[config.mk]
export PLATFORM = asap7
export DESIGN_NAME = debug_display_mux
export DESIGN_NICKNAME = d
export VERILOG_FILES = /design/src/rtl/debug_disp_pkg.sv /design/src/rtl/key_debounce.sv /design/src/rtl/debug_display_mux.sv
export SDC_FILE = /design/constraint.sdc
export NUM_CORES = 1
export LEC_CHECK = 0
export BUFFER_PORTS_ARGS = -buffer_cell BUFx2_ASAP7_75t_R
export CAP_MARGIN = 20
export CORE_MARGIN = 1
export CORE_UTILIZATION = 50
export CORNER = BC
export DETAILED_ROUTE_END_ITERATION = 7
export GPL_ROUTABILITY_DRIVEN = 0
export HOLD_SLACK_MARGIN = 2.0
export PLACE_DENSITY = 0.81
export SYNTH_ARGS = -nofsm -noshare
export SYNTH_HDL_FRONTEND = slang
export SYNTH_SLANG_ARGS = --single-unit
[constraint.sdc]
# times in ps, capacitances in fF
create_clock -name CLOCK_50 -period 230 [get_ports CLOCK_50]
set_clock_uncertainty 5 [all_clocks]
set_input_delay 46 -clock CLOCK_50 [delete_from_list [all_inputs] [get_ports CLOCK_50]]
set_output_delay 46 -clock CLOCK_50 [all_outputs]
set_load 1 [all_outputs]
[src/rtl/debug_disp_pkg.sv]
// debug_disp_pkg: shared types and constants for the debug display front end.
// Holds the channel-select mode enum, the key debounce state enum and the
// active-low seven-segment glyph table ({a..g}, bit 6 = segment a).
package debug_disp_pkg;

  typedef enum logic [1:0] {
    MODE_SW   = 2'd0,
    MODE_STEP = 2'd1,
    MODE_AUTO = 2'd2
  } mode_e;

  typedef enum logic [1:0] {
    DB_IDLE,
    DB_PRESS_WAIT,
    DB_HELD,
    DB_RELEASE_WAIT
  } db_state_e;

  // All segments off (outputs are active-low).
  localparam logic [6:0] SEG_BLANK = 7'h7F;

  // Hex glyphs 0..F, active-low {a,b,c,d,e,f,g}; index 0 is the leftmost entry.
  localparam logic [0:15][6:0] HEX_SEG = {
    7'h01, 7'h4F, 7'h12, 7'h06,
    7'h4C, 7'h24, 7'h20, 7'h0F,
    7'h00, 7'h04, 7'h08, 7'h60,
    7'h31, 7'h42, 7'h30, 7'h38
  };

  // Raw mode pins to mode; the unused encoding 3 behaves as switch select.
  function automatic mode_e decode_mode(input logic [1:0] m);
    case (m)
      2'd1:    return MODE_STEP;
      2'd2:    return MODE_AUTO;
      default: return MODE_SW;
    endcase
  endfunction

endpackage

[src/rtl/key_debounce.sv]
// key_debounce: two-flop synchroniser for the raw active-low step key followed
// by a press/release debounce FSM. A press qualifies after DEBOUNCE_CYC
// consecutive low samples and yields exactly one StepPulse; the key must then
// be seen high for DEBOUNCE_CYC consecutive samples before it can fire again.
module key_debounce
  import debug_disp_pkg::*;
#(
  parameter int DEBOUNCE_CYC = 500000
) (
  input  logic CLOCK_50,
  input  logic Reset,
  input  logic KeyStepN,
  output logic StepPulse
);

  localparam int CNT_W = (DEBOUNCE_CYC > 1) ? $clog2(DEBOUNCE_CYC) : 1;
  localparam logic [CNT_W-1:0] CNT_LAST = CNT_W'(DEBOUNCE_CYC - 1);
  // With a one-cycle qualification the first opposite sample already settles.
  localparam bit ONE_CYC = (DEBOUNCE_CYC <= 1);

  logic [1:0]       sync_q;
  logic             key_sync;
  db_state_e        state_q, state_d;
  logic [CNT_W-1:0] cnt_q, cnt_d;
  logic             pulse_q, pulse_d;

  assign key_sync  = sync_q[1];
  assign StepPulse = pulse_q;

  // Synchroniser resets to the released (high) level so no false press appears.
  always_ff @(posedge CLOCK_50) begin
    if (Reset) begin
      sync_q <= 2'b11;
    end else begin
      sync_q <= {sync_q[0], KeyStepN};
    end
  end

  // Debounce state, run-length counter and the registered pulse.
  always_ff @(posedge CLOCK_50) begin
    if (Reset) begin
      state_q <= DB_IDLE;
      cnt_q   <= '0;
      pulse_q <= 1'b0;
    end else begin
      state_q <= state_d;
      cnt_q   <= cnt_d;
      pulse_q <= pulse_d;
    end
  end

  // Next state: the counter holds how many consecutive samples of the awaited
  // level have been seen, the entering sample counting as the first.
  always_comb begin
    state_d = state_q;
    cnt_d   = cnt_q;
    pulse_d = 1'b0;
    case (state_q)
      DB_IDLE: begin
        if (!key_sync) begin
          cnt_d = CNT_W'(1);
          if (ONE_CYC) begin
            state_d = DB_HELD;
            pulse_d = 1'b1;
          end else begin
            state_d = DB_PRESS_WAIT;
          end
        end
      end
      DB_PRESS_WAIT: begin
        if (key_sync) begin
          state_d = DB_IDLE;
        end else if (cnt_q == CNT_LAST) begin
          state_d = DB_HELD;
          pulse_d = 1'b1;
        end else begin
          cnt_d = cnt_q + 1'b1;
        end
      end
      DB_HELD: begin
        if (key_sync) begin
          cnt_d   = CNT_W'(1);
          state_d = ONE_CYC ? DB_IDLE : DB_RELEASE_WAIT;
        end
      end
      DB_RELEASE_WAIT: begin
        if (!key_sync) begin
          state_d = DB_HELD;
        end else if (cnt_q == CNT_LAST) begin
          state_d = DB_IDLE;
        end else begin
          cnt_d = cnt_q + 1'b1;
        end
      end
      default: state_d = DB_IDLE;
    endcase
  end

endmodule

[src/rtl/debug_display_mux.sv]
// debug_display_mux: picks one of NUM_CH debug channels (switches, debounced
// step key or timed auto scan), optionally freezes it, and drives DIGITS
// registered active-low hex displays.
// Optional build macro: LEADING_ZERO_BLANK_EN blanks zero digits above the most
// significant nonzero digit (digit 0 always lit).
module debug_display_mux
  import debug_disp_pkg::*;
#(
  parameter int NUM_CH       = 8,
  parameter int DATA_W       = 16,
  parameter int DIGITS       = 4,
  parameter int DEBOUNCE_CYC = 500000,
  parameter int SCAN_CYC     = 50000000
) (
  input  logic                     CLOCK_50,
  input  logic                     Reset,
  input  logic [NUM_CH*DATA_W-1:0] ChData,
  input  logic [1:0]               Mode,
  input  logic [3:0]               Sel,
  input  logic                     KeyStepN,
  input  logic                     Freeze,
  output logic [7*DIGITS-1:0]      Hex,
  output logic [3:0]               ChIdx,
  output logic                     StepPulse
);

  localparam int DISP_W = 4 * DIGITS;
  localparam int SCAN_W = (SCAN_CYC > 1) ? $clog2(SCAN_CYC) : 1;
  localparam logic [SCAN_W-1:0] SCAN_LAST = SCAN_W'(SCAN_CYC - 1);
  localparam logic [3:0] LAST_CH  = 4'(NUM_CH - 1);
  localparam logic [4:0] NUM_CH_W = 5'(NUM_CH);

  logic                step_pulse;
  logic [DATA_W-1:0]   ch_arr [NUM_CH];
  logic [DISP_W-1:0]   live_val;
  logic [DISP_W-1:0]   disp_val;
  logic [3:0]          chidx_q, chidx_d, chidx_inc;
  logic [SCAN_W-1:0]   scan_q, scan_d;
  logic [DISP_W-1:0]   snap_q, snap_d;
  logic                freeze_q, freeze_rise;
  mode_e               mode_q, mode_eff;
  logic [7*DIGITS-1:0] hex_q, hex_d;

  key_debounce #(
    .DEBOUNCE_CYC(DEBOUNCE_CYC)
  ) u_key_debounce (
    .CLOCK_50 (CLOCK_50),
    .Reset    (Reset),
    .KeyStepN (KeyStepN),
    .StepPulse(step_pulse)
  );

  assign StepPulse   = step_pulse;
  assign Hex         = hex_q;
  assign ChIdx       = chidx_q;
  assign mode_eff    = decode_mode(Mode);
  assign freeze_rise = Freeze & ~freeze_q;
  assign chidx_inc   = (chidx_q == LAST_CH) ? 4'd0 : chidx_q + 4'd1;

  genvar gi;
  generate
    for (gi = 0; gi < NUM_CH; gi++) begin : g_unpack
      assign ch_arr[gi] = ChData[gi*DATA_W +: DATA_W];
    end
  endgenerate

  // Live value: selected channel, zero-extended to the display width.
  always_comb begin
    live_val = '0;
    for (int k = 0; k < NUM_CH; k++) begin
      if (chidx_q == 4'(k)) begin
        live_val[DATA_W-1:0] = ch_arr[k];
      end
    end
  end

  // Channel select, scan timer and snapshot. Freeze blocks every index change
  // (a coincident step pulse is dropped); on the rising edge the live value is
  // both shown and captured, afterwards the snapshot is shown.
  always_comb begin
    chidx_d  = chidx_q;
    scan_d   = scan_q;
    snap_d   = snap_q;
    disp_val = (Freeze && !freeze_rise) ? snap_q : live_val;
    if (freeze_rise) begin
      snap_d = live_val;
    end
    if (!Freeze) begin
      case (mode_eff)
        MODE_SW: begin
          scan_d = '0;
          if ({1'b0, Sel} < NUM_CH_W) begin
            chidx_d = Sel;
          end
        end
        MODE_STEP: begin
          scan_d = '0;
          if (step_pulse) begin
            chidx_d = chidx_inc;
          end
        end
        MODE_AUTO: begin
          if (step_pulse) begin
            chidx_d = chidx_inc;
            scan_d  = '0;
          end else if (mode_eff != mode_q) begin
            scan_d = '0;
          end else if (scan_q == SCAN_LAST) begin
            chidx_d = chidx_inc;
            scan_d  = '0;
          end else begin
            scan_d = scan_q + 1'b1;
          end
        end
        default: scan_d = '0;
      endcase
    end
  end

  // Per-digit glyph lookup on the value chosen for display.
  generate
    for (gi = 0; gi < DIGITS; gi++) begin : g_digit
      logic [3:0] nib;
      assign nib = disp_val[gi*4 +: 4];
`ifdef LEADING_ZERO_BLANK_EN
      if (gi == 0) begin : g_lsd
        assign hex_d[6:0] = HEX_SEG[nib];
      end else begin : g_upper
        assign hex_d[gi*7 +: 7] = (disp_val[DISP_W-1:gi*4] == '0) ? SEG_BLANK : HEX_SEG[nib];
      end
`else
      assign hex_d[gi*7 +: 7] = HEX_SEG[nib];
`endif
    end
  endgenerate

  // State registers; the display itself is registered after decode.
  always_ff @(posedge CLOCK_50) begin
    if (Reset) begin
      chidx_q  <= 4'd0;
      scan_q   <= '0;
      snap_q   <= '0;
      freeze_q <= 1'b0;
      mode_q   <= MODE_SW;
      hex_q    <= '1;
    end else begin
      chidx_q  <= chidx_d;
      scan_q   <= scan_d;
      snap_q   <= snap_d;
      freeze_q <= Freeze;
      mode_q   <= mode_eff;
      hex_q    <= hex_d;
    end
  end

endmodule

[Word-level counts from Yosys, hierarchy flattened]
Memory sizes are Yosys's and may differ from the RTL's. A register that Yosys moved wholly into a read port is not among the register bits.
Cells that the tools add are included.
Storage, ports and cells
  register bits after elaboration: 73
  input bits: 138
  word-level logic and storage cells: 97
  memories: 4
  memory bits (read-only): 448
Memories
  (no name shown): depth 16, width 7, read ports 1, clocked after Yosys merged registers in 1, wr ports 0, RTL line debug_display_mux.sv:132  | assign hex_d[gi*7 +: 7] = HEX_SEG[nib];
  (no name shown): depth 16, width 7, read ports 1, clocked after Yosys merged registers in 1, wr ports 0, RTL line debug_display_mux.sv:132
  (no name shown): depth 16, width 7, read ports 1, clocked after Yosys merged registers in 1, wr ports 0, RTL line debug_display_mux.sv:132
  (no name shown): depth 16, width 7, read ports 1, clocked after Yosys merged registers in 1, wr ports 0, RTL line debug_display_mux.sv:132
Cells by class
  muxes and demuxes: 35
  $lt $le $gt $ge: 1
  bitwise gates (word level): 8
  equality and inequality tests: 27
  add/sub/neg operators: 3
  reductions and logical operators: 10
Operators by type and width (number)
  2-to-1 mux 16 bit: 9
  2-to-1 mux 26 bit: 4
  2-to-1 mux 19 bit: 5
  one-hot mux 19 bit (4 select lines): 1
  adder 26 x 1 -> 26 bit, second input constant: 1
  equality test 26 bit, second input constant: 1
  2-to-1 mux 4 bit: 6
  NOT 4 -> 5 bit: 4
  adder 19 x 1 -> 19 bit, second input constant: 1
  equality test 19 bit, second input constant: 1
  equality test 4 x 3 -> 1 bit, second input constant: 4
  2-to-1 mux 2 bit: 6
  one-hot mux 4 bit (3 select lines): 1
  equality test 2 bit, second input constant: 4
  equality test 4 x 2 -> 1 bit, second input constant: 2
  one-hot mux 2 bit (4 select lines): 1
  AND reduction 4 bit: 2
  equality test 2 x 1 -> 1 bit, second input constant: 3
  inequality test 2 x 1 -> 1 bit, second input constant: 3
  inequality test 2 bit, second input constant: 3
  inequality test 3 x 2 -> 1 bit, second input constant: 2
  AND reduction 6 bit: 1
  adder 4 x 1 -> 4 bit, second input constant: 1
  equality test 4 x 1 -> 1 bit, second input constant: 1
  14 further kinds: 17

[Longest topological paths before layout]
Gate-level depths: netlist (run 1).
  depth after elaboration: 11
  depth in mapped cells: 11
  mapped depth without buffers: 7

[Hierarchy]
From an unflattened synthesis (run 1), not the netlist that was laid out.
Second synthesis, totals
  cells, all modules: 847
  area total of the unflattened synthesis: 102.833 µm²
Modules (own cells, without submodules)
  debug_display_mux: instances 1, area each 82.596 µm², cells each 691, seq. area each 22.453 µm²
  key_debounce: instances 1, area each 20.237 µm², cells each 156, seq. area each 6.998 µm²

[Least setup slack after synthesis (run 1)]
Ideal clock, no wire load.
  kind: register -> register
  from: register scan_q[3]
  to: register scan_q[23]
  cell stages (with the launch flop): 9
  data arrival time: 230.0 ps
  library setup time: 15.2 ps
  setup slack: -20.2 ps
  clock period less this slack: 250.2 ps
  cell sequence: DFFHQNx1 -> OR4x1 -> OR4x1 -> OR4x1 -> BUFx3 -> OR3x1 -> OR2x2 -> NAND2x1 -> OA211x2
On the way
  longest elaborated chain between the ends: 5
  elaborated cells between the ends (all ways): 6
  those cells by class: 1 x add/sub; 1 x eq/ne; 4 x mux
Ends and longest elaborated chain
  from (decl): RTL line debug_display_mux.sv:38  | logic [SCAN_W-1:0] scan_q, scan_d;
  from (signal assigned): RTL line debug_display_mux.sv:148  | scan_q <= scan_d;
  adder 26 x 1 -> 26 bit or equality test 26 bit (tied branches): RTL line debug_display_mux.sv:112, debug_display_mux.sv:108
  2-to-1 mux 26 bit (*): RTL line debug_display_mux.sv:108  | end else if (scan_q == SCAN_LAST) begin
  2-to-1 mux 26 bit (*): RTL line debug_display_mux.sv:106  | end else if (mode_eff != mode_q) begin
  2-to-1 mux 26 bit (*): RTL line debug_display_mux.sv:103  | if (step_pulse) begin
  2-to-1 mux 26 bit (*): RTL line debug_display_mux.sv:89  | case (mode_eff)
Mark *: on every way between the ends. The rest lies on a longest branch, timed or not.
A chain may end at the register's enable or synchronous reset.

[Worst setup path after layout (run 1)]
  from: register chidx_q[2] (netlist: ChIdx[2])
  to: register hex_q[14] (netlist: Hex[14])
On the way
  longest elaborated chain between the ends: 11
  elaborated cells between the ends (all ways): 18
  those cells by class: 7 x eq/ne; 9 x mux; 1 x bitwise; 1 x reduce/logical
Ends and longest elaborated chain
  from (decl): RTL line debug_display_mux.sv:37  | logic [3:0] chidx_q, chidx_d, chidx_inc;
  from (signal assigned): RTL line debug_display_mux.sv:147  | chidx_q <= chidx_d;
  logical NOT 4 bit: RTL line debug_display_mux.sv:71  | if (chidx_q == 4'(k)) begin
  2-to-1 mux 16 bit (7 in series): RTL line debug_display_mux.sv:71
  2-to-1 mux 16 bit (*): RTL line debug_display_mux.sv:71
  2-to-1 mux 16 bit (*): RTL line debug_display_mux.sv:84  | disp_val = (Freeze && !freeze_rise) ? snap_q : live_val;
  NOT 4 -> 5 bit (implied by the code) (*): RTL line debug_display_mux.sv:132
  to (decl): RTL line debug_display_mux.sv:42  | logic [7*DIGITS-1:0] hex_q, hex_d;
Marked as above.

==> out/results.tsv, run 1 <==
stage	metric	value	unit
yosys	synthAdderAreaFrac	0.539	%
power	p_clk_share	23.7	%
power	power_density	15100	nW/um^2
placement	port_buffers	170	
status	status	complete, but fails checks	
setup_path	cp-end-kind	register	
yosys	yosysSeqAreaShare	30.3	%
yosys	syn-num-nets	927	
timing	setup_violations	29	
route	dr.pass1.iters	4	
setup_path	crit_fanout	8	
yosys	syn_avg_cell_area	0.123	um^2
hold_path	worstHoldPathType	input pin to register	
route	wl_per_cell	2.15	um
route	ant_nets	0	
route	wl	2580	um
global_routing	grt_overflow	0	
yosys	synthCells	789	
route	m3_length	1210	um
status	violations	negative setup slack	
setup_path	crit_type	register to register	
power	p_comb_share	38.0	%
power	seq_power_share	38.3	%
power	internal-power	1.33	mW
cells_and_area	antenna_cells	0	
power	swShare	31.4	%
clock_tree	cts_tree	done	
timing	slew_headroom	69.6	%
yosys	ys_warn_count	1	
cells_and_area	syn_to_final_growth	32.5	%
timing	worst_slew_pin_slew	97.4	ps
global_routing	grt_max_degree	37	
timing	hold_viol_final	0	
timing	max_freq	3.90	GHz
placement	detailedPlace.worstSlack	-28.2	ps
clock_tree	path_clk_slew	24	ps
clock_tree	h-tree-depth	3	
clock_tree	cts_buffers	9	
timing	tns	-562	ps
yosys	synth-xor-area-share	3.13	%
clock_tree	clk-insertion-delay-late	52	ps
power	leakagePower	91.0	nW
route	drtIter0Drc	307	
yosys	async_reset_ff_share	0	%
yosys	synth-compound-area-share	28.0	%
route	via_count	8997	
timing	layout_min_cycle_time	257	ps
floorplan	num_rows	51	
timing	drv_slew	0	
clock_tree	clockBufferDepth	2	
global_routing	grt_pass1_wl	3940	um
cells_and_area	multi_input_area	61.0	um^2
power	power_switching	0.612	mW
clock_tree	cts_sinks	101	
placement	post-dp-hpwl	1990	um
cells_and_area	regArea	29.5	um^2
yosys	yosys_register_bits	101	
route	drcViolationCount	0	
floorplan	die_w	16.0	um
setup_path	worstReg2RegStart	ChIdx[2]	
timing	rsz0062_at_grt	yes	
setup_path	r2r_end	Hex[14]	
hold_path	min_to	scan_q[1]	
yosys	netlist_area	97.3	um^2
route	viasPerCell	7.48	
floorplan	ios	171	
timing	worst_slack	-26.7	ps
floorplan	coreArea	191	um^2
route	wl_m2	914	um
yosys	ys_types	44	
global_routing	grt_usage	12.2	%
yosys	synthFlopType	DFFHQNx1	
cells_and_area	nets	1234	
yosys	synth_comb_area_leader	simple AND/OR/NAND/NOR gates	
setup_path	cp.required	268	ps
timing	period_share	112	%
floorplan	die_y	16.0	um
route	m4_length	357	um
global_routing	grt_pass1_vias	8212	
cells_and_area	drive_gt1_share	50.2	%
run	cap_violations	0	
power	ir_drop	5.67	mV
hold_path	hold_start	Freeze	
floorplan	dieArea	254	um^2
clock_tree	root_buffer	BUFx4	
cells_and_area	fillCellCount	999	
yosys	synth-simple-area-share	29.7	%
setup_path	worst_ep_arrival_time	295	ps
setup_path	start_kind	register	
floorplan	start_util	50.9	%
setup_path	rr_worst_depth	8	
hold_path	hold_depth	3	
setup_path	rrSetupSlack	-27	ps
==> worst max path at each step <==
stage / start / end / slack [ps]
6_report: ChIdx[2] / Hex[14] / -27
5_1_grt: ChIdx[2] / Hex[20] / -30
4_1_cts: ChIdx[0] / Hex[0] / -19
3_5_place_dp: ChIdx[2] / Hex[27] / -28
3_3_place_gp: ChIdx[2] / Hex[17] / -25
2_1_floorplan: scan_q[3] / scan_q[23] / -18
==> cells by family after synthesis <==
| logic type | Yosys count |
|---|---|
| xor+xnor | 19 |
| fa+ha+maj | 4 |
| buf+inv | 124 |
| flops | 101 |
| simple gates | 316 |
| compound gates | 225 |
==> layer usage <==
layer	vias to the layer above	part of all wire, %	global-route usage (%)
M1	3509	-	-
M2	4616	35	28.2
M3	754	47	23.4
M4	118	14	4.35
M5	0	3.8	3.41
M6	0	0	0
M7	-	0	0
==> critical path, stage by stage (launching register included) <==
cell and delay, ps:
DFFHQNx2 57, INVx3 14, BUFx6f 17, AND4x2 32, AO32x1 23, OA33x2 33
BUFx6f 19, AND4x1 23, AO211x2 18
==> cell usage in the layout (no fill, tap or decap), types with 20 or more instances in the layout <==
master	n
AND2x2	56
AND3x1	80
AO21x1	58
AO221x1	28
BUFx2	174
BUFx3	134
BUFx6f	29
DFFHQNx1	96
INVx1	73
NAND2x1	32
NOR2x1	20
OA211x2	22
OA21x2	21
OR3x1	38
OR4x1	22
==> flip-flops by register name, indices dropped and copies added (netlist names) <==
signal / flops
u_key_debounce.cnt_q: 19
Hex: 28
ChIdx: 4
u_key_debounce.sync_q: 2
u_key_debounce.state_q: 2
snap_q: 16
freeze_q: 1
u_key_debounce.StepPulse: 1
scan_q: 26
mode_q: 2
==> cell type report <==
class	count	area share [%]
multi-input combinational	565	47.3
sequential	101	22.9
timing repair buffer	341	22.7
inverter	77	2.77
tap	102	2.31
clock buffer	11	1.23
clock inverter	5	0.746
timing repair inverter	1	0.0678
==> cell usage after synthesis, types with 20 or more instances <==
| library cell | count | area [um^2] |
|---|---|---|
| AO32x1 | 20 | 2.33 |
| AND2x2 | 67 | 5.86 |
| NOR2x1 | 21 | 1.84 |
| OR4x1 | 24 | 2.45 |
| INVx1 | 74 | 3.24 |
| AO221x1 | 29 | 4.23 |
| BUFx2 | 27 | 1.97 |
| OA21x2 | 21 | 2.14 |
| OR3x1 | 38 | 3.32 |
| DFFHQNx1 | 101 | 29.5 |
| NAND2x1 | 35 | 3.06 |
| AND3x1 | 82 | 7.17 |
| OA211x2 | 22 | 2.57 |
| AO21x1 | 60 | 5.25 |
==> power by group through the flow <==
stage	combinational (mW)	sequential [mW]	clock (mW)
after floorplan	0.489	0.768	0
after global placement	0.668	0.772	0
after detailed placement	0.673	0.772	0
after CTS	0.710	0.745	0.462
after global routing	0.766	0.748	0.479
final	0.740	0.746	0.460
==> metrics by stage <==
step                instances  power, mW  utilization (%)  cell area [um^2]  hold slack (ps)
finish                   1203       1.95             67.5               129             12.3
global route             1203       1.99             67.5               129             10.8
CTS                      1187       1.92             66.4               127             3.11
detailed placement       1148       1.44             63.4               121             26.1
global placement         1148       1.44             63.4               121             25.7
floorplan                 789       1.26                -              98.2             25.4
==> timing repair <==
item                                   in CTS  in global routing
pin swaps                                  15                 29
gates resized for setup                    28                 16
endpoints found under the hold margin       2                  1
setup buffers                              17                 14
cloned                                      4                  1
setup endpoints to repair                  29                 37
hold buffers                                2                  1
(Power assumes the default switching activity.)
==> run 2: changes to the inputs <==
--- a/config.mk
+++ b/config.mk
@@ -7,7 +7,7 @@
 export LEC_CHECK = 0
 export BUFFER_PORTS_ARGS = -buffer_cell BUFx2_ASAP7_75t_R
 export CAP_MARGIN = 20
-export CORE_MARGIN = 1
+export CORE_MARGIN = 1.5
 export CORE_UTILIZATION = 50
 export CORNER = BC
 export DETAILED_ROUTE_END_ITERATION = 7
==> run 2 against run 1 <==
The flow still finishes with violations (negative setup slack). Via count grew 1.1%. Worst setup slack got worse by 1.1 ps. Global-route usage fell by 1.3 points. First-iteration DRC count shrank 14%. Core utilization fell by 0.65 points. Register-to-register slack barely moved. Fmax decreased by 0.43%. Largest cell class unchanged. Largest power group unchanged. Highest routed layer unchanged.
==> out/results.tsv, run 2 (synthesized netlist as in run 1, its figures left out) <==
stage	metric	value	unit	change
floorplan	die_y	17.0	um	was 16.0 um
timing	worst_slack	-27.8	ps	was -26.7 ps
power	total_power	1.88	mW	was 1.95 mW
cells_and_area	final_cells	1200		was 1203
run	cap_violations	0		unchanged
cells_and_area	syn_to_final_growth	31.8	%	was 32.5%
power	power_switching	0.624	mW	was 0.612 mW
clock_tree	cts_sinks	101		unchanged
timing	slew_headroom	76.2	%	was 69.6%
power	p_comb_share	39.3	%	was 38.0%
clock_tree	clk-insertion-delay-late	53	ps	was 52 ps
floorplan	num_rows	51		unchanged
placement	placed_cells	1148		unchanged
setup_path	crit_path_cell_trace	BUFx6f > BUFx3 > INVx5 > AO21x1 > AO32x1 > OA33x2 > AND2x4 > AND3x1 > OR4x1		was INVx3 > BUFx6f > AND4x2 > AO32x1 > OA33x2 > BUFx6f > AND4x1 > AO211x2
route	dr.pass1.iters	4		unchanged
setup_path	start_kind	register		unchanged
route	via_count	9094		was 8997
status	status	complete, but fails checks		unchanged
timing	hold_ws	5.00	ps	was 12.3 ps
timing	setup_violations	28		was 29
power	seq_power_share	39.7	%	was 38.3%
timing	tns	-588	ps	was -562 ps
hold_path	worstHoldPathType	input pin to register		unchanged
timing	worst_slew_pin_slew	76.2	ps	was 97.4 ps
status	violations	negative setup slack		unchanged
floorplan	start_util	50.7	%	was 50.9%
global_routing	grt_overflow	0		unchanged
setup_path	slowest_delay	52	ps	was 57 ps
placement	post-dp-hpwl	2120	um	was 1990 um
clock_tree	path_clk_slew	24	ps	about the same
clock_tree	cts_buffers	9		unchanged
floorplan	dieArea	287	um^2	was 254 um^2
setup_path	cp-end-kind	register		unchanged
cells_and_area	nets	1231		was 1234
timing	layout_min_cycle_time	258	ps	was 257 ps
floorplan	ios	171		unchanged
setup_path	crit_fanout	14		was 8
global_routing	grt_usage	10.9	%	was 12.2%
timing	hold_viol_final	0		unchanged
floorplan	coreArea	192	um^2	was 191 um^2
power	power_density	14600	nW/um^2	was 15100 nW/um^2
cells_and_area	layout_commonest_cell	BUFx2		unchanged
route	wl_per_cell	2.25	um	was 2.15 um
cells_and_area	drive_gt1_share	50.3	%	was 50.2%
cells_and_area	largest_reg_flops	28		unchanged
timing	drv_slew	0		unchanged
global_routing	grt_pass1_vias	8317		was 8212
placement	place_area	121	um^2	about the same
cells_and_area	final_cell_mix	BUFx2 (173), BUFx3 (135), DFFHQNx1 (97), AND3x1 (78), INVx1 (72)		was BUFx2 (174), BUFx3 (134), DFFHQNx1 (96), AND3x1 (80), INVx1 (73)
power	p_clk_share	21.0	%	was 23.7%
clock_tree	cts_tree	done		unchanged
timing	period_share	112	%	about the same
cells_and_area	fin_util	66.8	%	was 67.5%
power	leakagePower	90.0	nW	was 91.0 nW
setup_path	cp_slowest_cell	DFFHQNx2		unchanged
route	viasPerCell	7.58		was 7.48
power	swShare	33.2	%	was 31.4%
clock_tree	root_buffer	BUFx4		unchanged
cells_and_area	antenna_cells	0		unchanged
route	drcViolationCount	0		unchanged
power	ir_drop	4.60	mV	was 5.67 mV
power	internal-power	1.25	mW	was 1.33 mW
clock_tree	h-tree-depth	3		unchanged
global_routing	grt_pass1_wl	4040	um	was 3940 um
setup_path	worst_ep_arrival_time	302	ps	was 295 ps
route	ant_nets	0		unchanged
placement	detailedPlace.worstSlack	-25.5	ps	was -28.2 ps
placement	port_buffers	170		unchanged
route	wl	2710	um	was 2580 um
setup_path	crit_type	register to register		unchanged
cells_and_area	postLayoutCellArea	128	um^2	was 129 um^2
timing	max_freq	3.88	GHz	was 3.90 GHz
floorplan	die_w	17.0	um	was 16.0 um
global_routing	grt_max_degree	37		unchanged
route	drtIter0Drc	264		was 307
timing	rsz0062_at_grt	yes		unchanged
clock_tree	clockBufferDepth	2		unchanged
setup_path	cp.required	275	ps	was 268 ps
run 2: cell count changes in the layout (fill, tap and decap cells not counted), moves of 2 or more:
cell and delta:
INVx6 +2, AND3x1 -2, AND3x2 +3, NOR2x1 -2, NOR2x2 +2, AO21x2 +2, AO21x1 -3, BUFx4f -3
run 2: path summary, 6_finish.rpt:
kind	slack (ps)	from	endpoint	cells past startpoint
min	5	Mode[1]	mode_q[1]	2
max	-28	ChIdx[0]	Hex[7]	9
min reg2reg	25	u_key_debounce.sync_q[0]	u_key_debounce.sync_q[1]	1
max reg2reg	-28	ChIdx[0]	Hex[7]	9
run 2: layout make-up:
cell class	instances	area (um^2)
clock inverters	7	1.40
repair inverters	1	0.102
clock buffers	9	0.919
multi-input cells	565	60.9
inverters	77	3.57
repair buffers	338	28.8
flip-flops and latches	101	29.5
fillers	958	63.6
well taps	102	2.97
run 2: worst max-delay path, delay by kind of cell, from the launching register on:
family	cells	cell delay, ps
simple gates	3	59
flops	1	52
compound gates	3	83
buf+inv	3	48
run 2: timing repair:
action                                  4_1_cts  5_1_grt
pin swaps                                    18       29
cloned                                        1        2
hold buffers                                  2        0
setup buffers                                17       14
endpoints found under the hold margin         2        0
resized for setup                            26       13
endpoints found under the setup margin       30       39
run 2: metal layers:
metal | wire length [um] | vias up | part of all wire (%) | GRT usage [%]
M6 | 0 | 0 | 0 | 0
M2 | 953 | 4769 | 35 | 24.1
M5 | 93 | 0 | 3.4 | 3.01
M1 | - | 3503 | - | -
M3 | 1280 | 708 | 47 | 21.9
M4 | 378 | 114 | 14 | 3.92
M7 | 0 | - | 0 | 0
run 2: power groups by stage:
stage          combinational (mW)  clock [mW]  sequential [mW]
5_1_grt                     0.763       0.416            0.747
3_3_place_gp                0.671           0            0.771
2_1_floorplan               0.489           0            0.768
4_1_cts                     0.704       0.398            0.745
6_report                    0.737       0.395            0.745
3_5_place_dp                0.677           0            0.771
==> run 3: changes to the inputs <==
--- a/config.mk
+++ b/config.mk
@@ -5,7 +5,7 @@
 export SDC_FILE = /design/constraint.sdc
 export NUM_CORES = 1
 export LEC_CHECK = 0
-export BUFFER_PORTS_ARGS = -buffer_cell BUFx2_ASAP7_75t_R
+export BUFFER_PORTS_ARGS = -buffer_cell BUFx4_ASAP7_75t_R
 export CAP_MARGIN = 20
 export CORE_MARGIN = 1.5
 export CORE_UTILIZATION = 50
@@ -14,6 +14,7 @@
 export GPL_ROUTABILITY_DRIVEN = 0
 export HOLD_SLACK_MARGIN = 2.0
 export PLACE_DENSITY = 0.81
+export SKIP_CTS_REPAIR_TIMING = 1
 export SYNTH_ARGS = -nofsm -noshare
 export SYNTH_HDL_FRONTEND = slang
 export SYNTH_SLANG_ARGS = --single-unit
==> run 3 against run 2 <==
The run still ends with negative setup slack unresolved. Worst hold slack gained 0.68 ps. Sequential power is essentially flat. Count of clock-buffer cells in the layout grew 2. Clock power grew 22%. Largest cell class unchanged.
==> out/results.tsv, run 3 (synthesized netlist as in run 1, its figures left out) <==
stage	metric	value	unit	change
timing	max_freq	3.86	GHz	was 3.88 GHz
timing	setup_violations	31		was 28
timing	slew_headroom	75.6	%	was 76.2%
timing	period_share	113	%	was 112%
power	leakagePower	97.5	nW	was 90.0 nW
status	status	complete, but fails checks		unchanged
global_routing	grt_max_degree	37		unchanged
power	internal-power	1.39	mW	was 1.25 mW
placement	place_area	128	um^2	was 121 um^2
route	wl_per_cell	2.22	um	was 2.25 um
clock_tree	clockBufferDepth	2		unchanged
clock_tree	cts_tree	done		unchanged
power	p_clk_share	23.9	%	was 21.0%
power	power_switching	0.625	mW	was 0.624 mW
setup_path	cp-startpoint	ChIdx[1]		was ChIdx[0]
floorplan	dieArea	287	um^2	unchanged
timing	drv_slew	0		unchanged
hold_path	worstHoldPathType	input pin to register		unchanged
cells_and_area	layout_commonest_cell	BUFx4		was BUFx2
floorplan	ios	171		unchanged
global_routing	grt_overflow	0		unchanged
timing	worst_slack	-29.3	ps	was -27.8 ps
setup_path	rr_worst_depth	8		was 9
clock_tree	path_clk_slew	27	ps	was 24 ps
power	p_comb_share	39.1	%	was 39.3%
clock_tree	h-tree-depth	3		unchanged
setup_path	crit_fanout	8		was 14
run	cap_violations	0		unchanged
cells_and_area	final_cell_mix	BUFx4 (178), BUFx3 (145), DFFHQNx1 (96), AND3x1 (79), INVx1 (72)		was BUFx2 (173), BUFx3 (135), DFFHQNx1 (97), AND3x1 (78), INVx1 (72)
setup_path	worst_ep_arrival_time	296	ps	was 302 ps
global_routing	grt_pass1_vias	7927		was 8317
route	dr.pass1.iters	4		unchanged
floorplan	start_util	50.7	%	unchanged
hold_path	hold_start	KeyStepN		was Mode[1]
route	drcViolationCount	0		unchanged
global_routing	grt_pass1_wl	3970	um	was 4040 um
setup_path	cp-end-kind	register		unchanged
cells_and_area	antenna_cells	0		unchanged
cells_and_area	drive_gt1_share	50.7	%	was 50.3%
setup_path	worstReg2RegStart	ChIdx[1]		was ChIdx[0]
timing	hold_viol_final	0		unchanged
floorplan	num_rows	51		unchanged
floorplan	coreArea	192	um^2	unchanged
global_routing	grt_usage	10.7	%	was 10.9%
route	drtIter0Drc	220		was 264
power	seq_power_share	37.0	%	was 39.7%
clock_tree	cts_buffers	9		unchanged
route	ant_nets	0		unchanged
placement	port_buffers	170		unchanged
power	power_density	15000	nW/um^2	was 14600 nW/um^2
floorplan	die_y	17.0	um	unchanged
clock_tree	root_buffer	BUFx4		unchanged
status	violations	negative setup slack		unchanged
timing	worst_slew_pin_slew	78.2	ps	was 76.2 ps
cells_and_area	postLayoutCellArea	134	um^2	was 128 um^2
setup_path	crit_type	register to register		unchanged
cells_and_area	syn_to_final_growth	38.1	%	was 31.8%
timing	hold_ws	5.69	ps	was 5.00 ps
clock_tree	clk-insertion-delay-late	52	ps	was 53 ps
power	swShare	31.0	%	was 33.2%
timing	layout_min_cycle_time	259	ps	was 258 ps
hold_path	hold_depth	2		unchanged
placement	post-dp-hpwl	2100	um	was 2120 um
power	ir_drop	4.58	mV	was 4.60 mV
route	viasPerCell	7.39		was 7.58
setup_path	start_kind	register		unchanged
setup_path	cp.required	267	ps	was 275 ps
timing	rsz0062_at_grt	yes		unchanged
floorplan	die_w	17.0	um	unchanged
cells_and_area	largest_reg_flops	28		unchanged
route	wl	2680	um	was 2710 um
clock_tree	cts_sinks	101		unchanged
cells_and_area	nets	1238		was 1231
route	via_count	8922		was 9094
[run 3: cell type report]
cell class              count  area [um^2]
multi-input cells         565         61.0
fillers                   961         57.5
repair buffers            345         34.4
flip-flops and latches    101         29.5
inverters                  77         3.56
well taps                 102         2.97
clock buffers              11         1.59
clock inverters             5         1.25
repair inverters            1       0.0875
[run 3: path summary, 6_finish.rpt]
path	end	slack (ps)
max	Hex[17]	-29
min	u_key_debounce.sync_q[0]	6
min reg2reg	u_key_debounce.sync_q[1]	26
max reg2reg	Hex[17]	-29
[run 3: power by group through the flow]
| stage | Combinational (mW) | Clock [mW] | Sequential [mW] |
|---|---|---|---|
| 2_1_floorplan | 0.489 | 0 | 0.768 |
| 3_3_place_gp | 0.735 | 0 | 0.771 |
| 3_5_place_dp | 0.739 | 0 | 0.771 |
| 4_1_cts | 0.741 | 0.481 | 0.745 |
| 5_1_grt | 0.815 | 0.500 | 0.748 |
| 6_report | 0.788 | 0.481 | 0.746 |
[run 3: worst max-delay path, cell delays in order (launching register included)]
cell and delay [ps]:
DFFHQNx2 64, INVx3 16, BUFx3 20, AND2x2 22, OA21x2 17, OA33x2 38, OR3x1 26, OA211x2 27
OAI21x1 9
[run 3: per-layer routing]
metal | vias to the layer above | track usage [%] | wire length [um]
M7 | - | 0 | 0
M6 | 0 | 0 | 2
M5 | 2 | 3.25 | 107
M4 | 112 | 4.15 | 360
M3 | 734 | 20.2 | 1220
M2 | 4557 | 24.7 | 992
M1 | 3517 | - | -
[run 3: metrics by stage]
stage,instances,setup slack [ps],TNS (ps),utilization [%],power [mW]
3_3_place_gp,1166,-23.0,-536,66.5,1.51
2_1_floorplan,789,-17.6,-211,-,1.26
6_report,1207,-29.3,-629,70.0,2.02
3_5_place_dp,1166,-27.4,-618,66.5,1.51
4_1_cts,1182,-26.7,-567,68.0,1.97
5_1_grt,1207,-34.0,-745,70.0,2.06
